$ cat config.mk
export PLATFORM = asap7
export DESIGN_NAME = lpif_tx_framer
export DESIGN_NICKNAME = d
export VERILOG_FILES = /design/src/rtl/lpif_tx_framer.sv
export SDC_FILE = /design/constraint.sdc
export NUM_CORES = 2
export LEC_CHECK = 0
export BUFFER_PORTS_ARGS = -buffer_cell BUFx4_ASAP7_75t_R
export CORE_MARGIN = 1.5
export CORE_UTILIZATION = 39
export CORNER = TC
export DETAILED_ROUTE_END_ITERATION = 10
export PLACE_DENSITY = 0.61
export SLEW_MARGIN = 25
export SYNTH_ARGS = -nofsm -noshare
export SYNTH_HDL_FRONTEND = slang
export SYNTH_SLANG_ARGS = --single-unit
$ cat constraint.sdc
# times in ps, capacitances in fF
create_clock -name lclk -period 400 [get_ports lclk]
set_input_delay 60 -clock lclk [delete_from_list [all_inputs] [get_ports lclk]]
set_output_delay 60 -clock lclk [all_outputs]
set_load 1 [all_outputs]
$ cat src/rtl/lpif_tx_framer.sv
// rtl/lpif_tx_framer.sv - LPIF transmit framer: beat FIFO, lp_irdy/pl_trdy drive, state_req bring-up FSM, exit_cg ack.
// Optional LPIF_TX_TLPEDB_EN adds a per-byte TLP EDB marker carried alongside the beat.
module lpif_tx_framer #(
    parameter int LPIF_BUS_WIDTH = 256,
    parameter int FIFO_DEPTH     = 8,
    parameter int ACTIVE_TIMEOUT = 1024,
    localparam int B  = LPIF_BUS_WIDTH / 8,
    localparam int AW = $clog2(FIFO_DEPTH),
    localparam int LW = AW + 1,
    localparam int TW = $clog2(ACTIVE_TIMEOUT + 1)
) (
    input  logic                      lclk,
    input  logic                      reset,
    input  logic                      link_en,
    input  logic                      force_detect,
    input  logic                      in_valid,
    output logic                      in_ready,
    input  logic [LPIF_BUS_WIDTH-1:0] in_data,
    input  logic [B-1:0]              in_valid_b,
    input  logic [B-1:0]              in_tlp_start,
    input  logic [B-1:0]              in_tlp_end,
    input  logic [B-1:0]              in_dllp_start,
    input  logic [B-1:0]              in_dllp_end,
`ifdef LPIF_TX_TLPEDB_EN
    input  logic [B-1:0]              in_tlpedb,
`endif
    output logic                      lp_irdy,
    input  logic                      pl_trdy,
    output logic [LPIF_BUS_WIDTH-1:0] lp_data,
    output logic [B-1:0]              lp_valid,
    output logic [B-1:0]              lp_tlp_start,
    output logic [B-1:0]              lp_tlp_end,
    output logic [B-1:0]              lp_dllp_start,
    output logic [B-1:0]              lp_dllp_end,
    output logic [B-1:0]              lp_tlpedb,
    output logic [3:0]                lp_state_req,
    input  logic [3:0]                pl_state_sts,
    output logic                      lp_force_detect,
    input  logic                      pl_exit_cg_req,
    output logic                      lp_exit_cg_ack,
    output logic [LW-1:0]             fifo_level,
    output logic                      timeout_err
);

    typedef enum logic [1:0] {
        ST_RESET      = 2'd0,
        ST_REQ_ACTIVE = 2'd1,
        ST_ACTIVE     = 2'd2,
        ST_STALL      = 2'd3
    } state_t;

    localparam logic [3:0] STS_ACTIVE = 4'h1;

    state_t          state_q, state_d;
    logic [TW-1:0]   tcnt_q, tcnt_d;
    logic            timeout_set;
    logic            timeout_err_q;
    logic            force_detect_q;
    logic            exit_cg_ack_q, exit_cg_ack_d;
    logic [AW-1:0]   wr_ptr_q, rd_ptr_q;
    logic [LW-1:0]   level_q, level_d;
    logic            push, pop, empty, phy_active;

    logic [LPIF_BUS_WIDTH-1:0] data_mem_q  [FIFO_DEPTH];
    logic [B-1:0]              valid_mem_q [FIFO_DEPTH];
    logic [B-1:0]              ts_mem_q    [FIFO_DEPTH];
    logic [B-1:0]              te_mem_q    [FIFO_DEPTH];
    logic [B-1:0]              ds_mem_q    [FIFO_DEPTH];
    logic [B-1:0]              de_mem_q    [FIFO_DEPTH];

    assign phy_active = (pl_state_sts == STS_ACTIVE);
    assign empty      = (level_q == '0);
    assign in_ready   = (level_q != LW'(FIFO_DEPTH));
    assign lp_irdy    = !empty && (state_q == ST_ACTIVE) && phy_active;
    // A full FIFO refuses writes regardless of a same-cycle pop, so in_ready never depends on pl_trdy.
    assign push       = in_valid && in_ready;
    assign pop        = lp_irdy && pl_trdy;

    always_comb begin
        state_d     = state_q;
        tcnt_d      = '0;
        timeout_set = 1'b0;
        case (state_q)
            ST_RESET: begin
                if (link_en) state_d = ST_REQ_ACTIVE;
            end
            ST_REQ_ACTIVE: begin
                if (phy_active) begin
                    state_d = ST_ACTIVE;
                end else if (tcnt_q == TW'(ACTIVE_TIMEOUT - 1)) begin
                    timeout_set = 1'b1;
                    state_d     = ST_RESET;
                end else begin
                    tcnt_d = tcnt_q + 1'b1;
                end
            end
            ST_ACTIVE: begin
                if (!phy_active) state_d = ST_STALL;
            end
            ST_STALL: begin
                if (phy_active) state_d = ST_ACTIVE;
            end
            default: state_d = ST_RESET;
        endcase
        if (!link_en || force_detect) state_d = ST_RESET;
    end

    always_comb begin
        level_d = level_q;
        if (push && !pop)      level_d = level_q + 1'b1;
        else if (pop && !push) level_d = level_q - 1'b1;
    end

    // Once granted, the ack follows the request down even if the FSM has since returned to RESET.
    assign exit_cg_ack_d = pl_exit_cg_req && (exit_cg_ack_q || (state_q != ST_RESET));

    always_ff @(posedge lclk) begin
        if (reset) begin
            state_q        <= ST_RESET;
            tcnt_q         <= '0;
            timeout_err_q  <= 1'b0;
            force_detect_q <= 1'b0;
            exit_cg_ack_q  <= 1'b0;
            wr_ptr_q       <= '0;
            rd_ptr_q       <= '0;
            level_q        <= '0;
        end else begin
            state_q        <= state_d;
            tcnt_q         <= tcnt_d;
            timeout_err_q  <= timeout_err_q || timeout_set;
            force_detect_q <= force_detect;
            exit_cg_ack_q  <= exit_cg_ack_d;
            level_q        <= level_d;
            if (push) wr_ptr_q <= wr_ptr_q + 1'b1;
            if (pop)  rd_ptr_q <= rd_ptr_q + 1'b1;
        end
    end

    always_ff @(posedge lclk) begin
        if (push) begin
            data_mem_q[wr_ptr_q]  <= in_data;
            valid_mem_q[wr_ptr_q] <= in_valid_b;
            ts_mem_q[wr_ptr_q]    <= in_tlp_start;
            te_mem_q[wr_ptr_q]    <= in_tlp_end;
            ds_mem_q[wr_ptr_q]    <= in_dllp_start;
            de_mem_q[wr_ptr_q]    <= in_dllp_end;
        end
    end

`ifdef LPIF_TX_TLPEDB_EN
    logic [B-1:0] edb_mem_q [FIFO_DEPTH];

    always_ff @(posedge lclk) begin
        if (push) edb_mem_q[wr_ptr_q] <= in_tlpedb;
    end

    assign lp_tlpedb = lp_irdy ? edb_mem_q[rd_ptr_q] : '0;
`else
    assign lp_tlpedb = '0;
`endif

    assign lp_data         = lp_irdy ? data_mem_q[rd_ptr_q]  : '0;
    assign lp_valid        = lp_irdy ? valid_mem_q[rd_ptr_q] : '0;
    assign lp_tlp_start    = lp_irdy ? ts_mem_q[rd_ptr_q]    : '0;
    assign lp_tlp_end      = lp_irdy ? te_mem_q[rd_ptr_q]    : '0;
    assign lp_dllp_start   = lp_irdy ? ds_mem_q[rd_ptr_q]    : '0;
    assign lp_dllp_end     = lp_irdy ? de_mem_q[rd_ptr_q]    : '0;
    assign lp_state_req    = (state_q == ST_RESET) ? 4'h0 : 4'h1;
    assign lp_force_detect = force_detect_q;
    assign lp_exit_cg_ack  = exit_cg_ack_q;
    assign fifo_level      = level_q;
    assign timeout_err     = timeout_err_q;

endmodule

Yosys cells after proc, flatten, opt, wreduce, memory -nomap -nowiden --
Memories as Yosys holds them, arrays and structs flattened. A register that Yosys moved wholly into a read port is not among the register bits. Cells that the tools add are included.
Cells by class: add/sub/neg operators 5, equality and inequality tests 10, multiplexer cells 32, bitwise gates (word level) 1, reduce and logical (&&, ||, !) cells 21
Operators by type and width (count):
- 2-to-1 mux 256 bit | 1
- 2-to-1 mux 32 bit | 5
- 2-to-1 mux 3 bit | 12
- adder 11 x 1 -> 11 bit (second input constant) | 1
- equality test 11 x 10 -> 1 bit (second input constant) | 1
- 2-to-1 mux 2 bit | 5
- 2-to-1 mux 4 bit | 2
- case mux 2 bit (4 select lines) | 1
- logical AND 1 bit | 7
- adder 3 x 1 -> 3 bit (second input constant) | 2
- 2-to-1 mux 1 bit | 6
- != test 2 bit (second input constant) | 3
- adder 4 x 1 -> 4 bit (second input constant) | 1
- equality test 2 bit (second input constant) | 2
- equality test 4 x 1 -> 1 bit (second input constant) | 1
- logical NOT 1 bit | 4
- logical NOT 4 bit | 1
- != test 4 bit (second input constant) | 1
- AND reduction 4 bit | 1
- nonzero test 2 bit | 2
- OR reduction 4 bit | 1
- subtractor 4 x 1 -> 4 bit (second input constant) | 1
- logical OR 1 bit | 3
- != test 3 bit (second input constant) | 1
- other kinds (4) | 4
Word-level totals: flip-flop bits (word level) 26, RAM bits 3328, input port bits 427, word-level logic and storage cells 83, memories kept 6
Memories:
- data_mem_q | depth 8, bits a word 256, read ports 1, clocked after memory_dff 1, write ports 1, RTL line 64 | logic [LPIF_BUS_WIDTH-1:0] data_mem_q [FIFO_DEPTH];
- de_mem_q | depth 8, bits a word 32, read ports 1, clocked after memory_dff 1, write ports 1, RTL line 69 | logic [B-1:0] de_mem_q [FIFO_DEPTH];
- ds_mem_q | depth 8, bits a word 32, read ports 1, clocked after memory_dff 1, write ports 1, RTL line 68 | logic [B-1:0] ds_mem_q [FIFO_DEPTH];
- te_mem_q | depth 8, bits a word 32, read ports 1, clocked after memory_dff 1, write ports 1, RTL line 67 | logic [B-1:0] te_mem_q [FIFO_DEPTH];
- ts_mem_q | depth 8, bits a word 32, read ports 1, clocked after memory_dff 1, write ports 1, RTL line 66 | logic [B-1:0] ts_mem_q [FIFO_DEPTH];
- valid_mem_q | depth 8, bits a word 32, read ports 1, clocked after memory_dff 1, write ports 1, RTL line 65 | logic [B-1:0] valid_mem_q [FIFO_DEPTH];

Longest topological paths before layout --
depth after elaboration 8, mapped depth 10, mapped depth without buffers 9

Worst setup path after synthesis --
Ideal clock, no wire load.
kind register to output, from register level_q[3] (netlist: fifo_level[3]), to output port lp_data[181], arrival 298.2 ps, data required time 340.0 ps, slack 41.8 ps, stages on the path, launching flop included 10, buffers on the path 4, cell sequence DFFHQNx1 AND4x1 OR5x1 BUFx3 INVx1 AND3x4 BUFx6f BUFx12f BUFx12f AND3x4
On the way: word-level cells in the longest chain between the ends 5
Ends and longest elaborated chain:
- from (decl) | RTL line 61 | logic [LW-1:0] level_q, level_d;
- from (signal assigned) | RTL line 133 | level_q <= level_d;
- logical NOT 4 bit | RTL line 72 | assign empty = (level_q == '0);
- logical NOT 1 bit | RTL line 74 | assign lp_irdy = !empty && (state_q == ST_ACTIVE) && phy_active;
- logical AND 1 bit (2 in series) | RTL line 74
- 2-to-1 mux 256 bit | RTL line 162 | assign lp_data = lp_irdy ? data_mem_q[rd_ptr_q] : '0;
- to (decl) | RTL line 29 | output logic [LPIF_BUS_WIDTH-1:0] lp_data,
No other way between the ends.

==> flow_summary.html <==
<table>
<tr><th>Metric</th><th>Value</th></tr>
<tr><th colspan="2">Clocking</th></tr>
<tr><td>Total CTS buffers</td><td>190</td></tr>
<tr><td>Clock sink total</td><td>3357</td></tr>
<tr><td>Clock-pin transition on the worst setup and hold timing paths</td><td>~18 ps</td></tr>
<tr><td>CTS H-tree depth</td><td>4</td></tr>
<tr><td>Clock tree from TritonCTS</td><td>done</td></tr>
<tr><td>Clock root cell</td><td>BUFx16f</td></tr>
<tr><td>Clock Latency Late Sink</td><td>about 130 ps</td></tr>
<tr><td>Maximum buffer depth of the clock tree</td><td>4</td></tr>
<tr><th colspan="2">Timing</th></tr>
<tr><td>Fin worst setup slack</td><td>-191.9 ps</td></tr>
<tr><td>Max-slew violations</td><td>0</td></tr>
<tr><td>Final setup viols</td><td>~460</td></tr>
<tr><td>Unrepaired setup endpoints after global routing</td><td>yes</td></tr>
<tr><td>Worst slew pin tran</td><td>219.6 ps</td></tr>
<tr><td>Highest Clock Rate</td><td>1690 MHz</td></tr>
<tr><td>WHS</td><td>between 30 and 40 ps</td></tr>
<tr><td>Tcrit/Tclk final</td><td>148.0%</td></tr>
<tr><td>Fin Clk Skew</td><td>around 12 ps</td></tr>
<tr><td>Time the worst path needs with I/O delays and setup</td><td>around 590 ps</td></tr>
<tr><td>Setup total negative slack</td><td>-63758 ps</td></tr>
<tr><td>Slew HR</td><td>31.37%</td></tr>
<tr><td>Final hold vios</td><td>0</td></tr>
<tr><th colspan="2">Worst setup path</th></tr>
<tr><td>Required time at the endpoint of the critical path</td><td>340 ps</td></tr>
<tr><td>WS Path Type</td><td>flip-flop to primary output</td></tr>
<tr><td>Kind of cell adding the most delay to the critical path</td><td>buffers and inverters</td></tr>
<tr><td>List of cells traversed by the critical path</td><td>BUFx12f, BUFx12f, BUFx12f, OA211x2, OR3x1, AND3x1, BUFx4</td></tr>
<tr><td>Most used cell along the critical path</td><td>BUFx12f</td></tr>
<tr><td>Cell with the largest stage delay on the worst path</td><td>DFFHQNx3</td></tr>
<tr><td>Critical Path Source Type</td><td>flip-flop</td></tr>
<tr><td>Worst Path Arrival</td><td>approximately 530 ps</td></tr>
<tr><td>Largest stage delay on the critical path</td><td>about 80 ps</td></tr>
<tr><td>Highest fanout seen on the critical path</td><td>79</td></tr>
<tr><td>Critical path capture point type</td><td>primary output</td></tr>
<tr><td>Count of buffering cells on the critical path with inverters included</td><td>4</td></tr>
<tr><th colspan="2">Floorplan</th></tr>
<tr><td>Area of the core region</td><td>0.005740 mm^2</td></tr>
<tr><td>Standard-cell rows</td><td>between 200 and 300</td></tr>
<tr><td>Y dimension of the die</td><td>roughly 79 um</td></tr>
<tr><td>Top-level port count</td><td>888</td></tr>
<tr><td>Die Area</td><td>a little over 0.006 mm^2</td></tr>
<tr><td>Width of the die</td><td>a little under 80 um</td></tr>
<tr><td>Starting utilization of the core area</td><td>39.19%</td></tr>
<tr><th colspan="2">Logic synthesis</th></tr>
<tr><td>Yosys top cell by area</td><td>DFFHQNx1</td></tr>
<tr><td>Share of the synthesized area in the top cell type</td><td>~44%</td></tr>
<tr><td>Number of unique standard cell types used by synthesis</td><td>29</td></tr>
<tr><td>Async S/R FF share, synth</td><td>0%</td></tr>
<tr><td>Synth top area cells</td><td>DFFHQNx1, AO21x1, NOR2x1, OA211x2, NAND2x1</td></tr>
<tr><td>Synth Cell Area</td><td>about 0.0022 mm^2</td></tr>
<tr><td>Flip-flop and latch count after synthesis</td><td>between 3000 and 4000</td></tr>
<tr><td>Dominant synthesized flop cell</td><td>DFFHQNx1</td></tr>
<tr><td>Count leader, synth</td><td>DFFHQNx1</td></tr>
<tr><td>Number of warning messages in the yosys log</td><td>1</td></tr>
<tr><td>Post-synthesis sequential area ratio</td><td>43.51%</td></tr>
<tr><td>Commonest cells in the synthesized netlist</td><td>DFFHQNx1, AO21x1, NOR2x1, INVx1, NAND2x1</td></tr>
<tr><td>Per-instance average area after synthesis</td><td>0.1260 um^2</td></tr>
<tr><td>Post-synthesis instance total</td><td>17850</td></tr>
<tr><th colspan="2">Global route</th></tr>
<tr><td>Via count of the first global-routing pass</td><td>between 100k and 150k</td></tr>
<tr><td>Pin count of the biggest net entering global routing</td><td>84</td></tr>
<tr><td>Combined global-route utilization of all metal layers</td><td>10.91%</td></tr>
<tr><td>Global-route wire length before repair</td><td>between 80 and 90 mm</td></tr>
<tr><td>GRT Residual Overflow</td><td>0</td></tr>
<tr><th colspan="2">Job</th></tr>
<tr><td>Number of max-cap violations</td><td>0</td></tr>
<tr><th colspan="2">Route</th></tr>
<tr><td>Vias</td><td>between 150k and 200k</td></tr>
<tr><td>Detailed-route wire length per cell</td><td>roughly 2.7 um</td></tr>
<tr><td>DR vias/cell</td><td>~7.6</td></tr>
<tr><td>ANT nets after route</td><td>0</td></tr>
<tr><td>Total Routed Length</td><td>between 50 and 60 mm</td></tr>
<tr><td>DRC marker count from the first detailed-route iteration</td><td>3924</td></tr>
<tr><td>Number of detailed-route iterations in the first pass</td><td>4</td></tr>
<tr><td>Residual DRC</td><td>0</td></tr>
<tr><th colspan="2">Status</th></tr>
<tr><td>Outcome</td><td>finished, violations left</td></tr>
<tr><td>Failing checks</td><td>negative setup slack</td></tr>
<tr><th colspan="2">Place</th></tr>
<tr><td>Placer's final routability congestion estimate</td><td>roughly 0.57</td></tr>
<tr><td>DPL Wire Length</td><td>slightly below 40 mm</td></tr>
<tr><td>Placed standard-cell area</td><td>between 0.002 and 0.0025 mm^2</td></tr>
<tr><td>Quantity of I/O buffers inserted on ports</td><td>about 850</td></tr>
<tr><td>Post-Place Setup Slack</td><td>-64.33 ps</td></tr>
<tr><th colspan="2">Cells and area</th></tr>
<tr><td>Ant diodes</td><td>0</td></tr>
<tr><td>Filler cell count</td><td>~28000</td></tr>
<tr><td>Share of cells above drive strength 1</td><td>between 30% and 40%</td></tr>
<tr><td>Layout net count</td><td>roughly 21000</td></tr>
<tr><td>Layout overhead on the synthesized area</td><td>17.32%</td></tr>
<tr><td>Final Cell Area</td><td>0.002639 mm^2</td></tr>
<tr><th colspan="2">Power</th></tr>
<tr><td>Leakage dissipation</td><td>approximately 2700 nW</td></tr>
<tr><td>P per Cell Area</td><td>between 10000 and 15000 mW/mm^2</td></tr>
<tr><td>IR Drop Worst-Case VDD</td><td>7.419 mV</td></tr>
<tr><th colspan="2">Worst hold path</th></tr>
<tr><td>Worst hold-check path type</td><td>primary input to flip-flop</td></tr>
</table>
==> layout by cell type (no fill, tap or decap), types with 5 or more instances in the layout <==
cell,count
BUFx12f,122
AND3x2,7
OAI21x1,5
AND4x2,5
OA211x2,1669
TIELOx1,35
NOR2x1,2914
OR3x1,827
OR3x2,12
AND3x1,222
AO21x1,3331
INVx1,1686
BUFx2,2302
BUFx24,196
DFFHQNx1,3354
BUFx10,68
AND2x2,424
BUFx16f,27
BUFx4f,107
AND3x4,206
NAND2x1,1672
BUFx4,736
BUFx8,6
INVx8,5
BUFx6f,390
BUFx3,342
INVx3,28
==> sequential cells by signal, indices dropped and copies added (netlist names), named ones only <==
name,count
data_mem_q,2048
de_mem_q,256
ds_mem_q,256
fifo_level,4
lp_exit_cg_ack,1
lp_force_detect,1
rd_ptr_q,3
state_q,2
tcnt_q,11
te_mem_q,256
timeout_err,1
ts_mem_q,256
valid_mem_q,256
wr_ptr_q,3
==> per-layer routing <==
| metal | routed length [um] | up-vias | GRT usage, % |
|---|---|---|---|
| M2 | 24560 | 91070 | 27.13 |
| M5 | 1251 | 12 | 1.440 |
| M6 | 1 | 8 | 0 |
| M7 | 0 | - | 0 |
| M1 | - | 63980 | - |
| M3 | 28300 | 8435 | 22.00 |
| M4 | 5608 | 890 | 2.438 |
==> worst paths after layout <==
check | end | slack, ps | start | cells past startpoint
max | lp_data[34] | -192 | flip-flop | 7
min | te_mem_q[4][15] | 33 | in_tlp_end[15] | 6
max reg2reg | data_mem_q[4][8] | -26 | fifo_level[2] | 9
min reg2reg | data_mem_q[7][38] | 65 | data_mem_q[7][38] | 2
==> repair_timing <==
action,CTS,global route
endpoints found under the hold margin,3351,0
gates resized for setup,315,269
setup buffers,20,26
pin swaps,72,72
hold buffers,2280,0
endpoints found under the setup margin,417,541
cloned,25,25
==> kinds of logic (layout without fill, tap and decap cells) <==
group | after synthesis | in the layout | synth area share [%]
flops | 3357 | 3357 | 43.51
other cells | 1 | 35 | 0.001944
buf+inv | 3165 | 6031 | 9.178
simple gates | 6305 | 6305 | 25.58
xor+xnor | 6 | 6 | 0.04277
compound gates | 5013 | 5013 | 21.67
fa+ha+maj | 1 | 1 | 0.009073
==> final cells by class <==
| cell class | count | area (um^2) | area share [%] |
|---|---|---|---|
| Clock inverter | 45 | 6.896 | 0.2613 |
| Tap cell | 983 | 28.66 | 1.086 |
| Timing Repair Buffer | 3995 | 384.8 | 14.58 |
| Tie cell | 35 | 1.531 | 0.05800 |
| Sequential cell | 3357 | 979.0 | 37.09 |
| Inverter | 1690 | 74.49 | 2.822 |
| Clock buffer | 301 | 98.76 | 3.742 |
| Multi-Input combinational cell | 11330 | 1065 | 40.36 |
==> report_power, final <==
group,internal [mW],total [mW],leakage [nW],switching [mW]
registers,14.8,16.9,751,2.07
logic,5.14,8.17,1750,3.02
clock network,5.51,9.23,163,3.72
==> worst reg2reg max path: cells and delay by family, from the launching register on <==
family / cells / stage delay, ps
simple gates: 3 / 169
buf+inv: 4 / 128
flops: 1 / 54
compound gates: 2 / 68
==> metrics by stage <==
step / util (%) / cells / total power [mW]
after floorplan: - / 17880 / 23.78
after global placement: 40.61 / 19010 / 24.59
after detailed placement: 40.61 / 19010 / 24.62
after CTS: 45.71 / 21680 / 34.31
after global routing: 45.98 / 21730 / 35.19
final: 45.98 / 21730 / 34.27
Power figures use the tool's default switching activity.
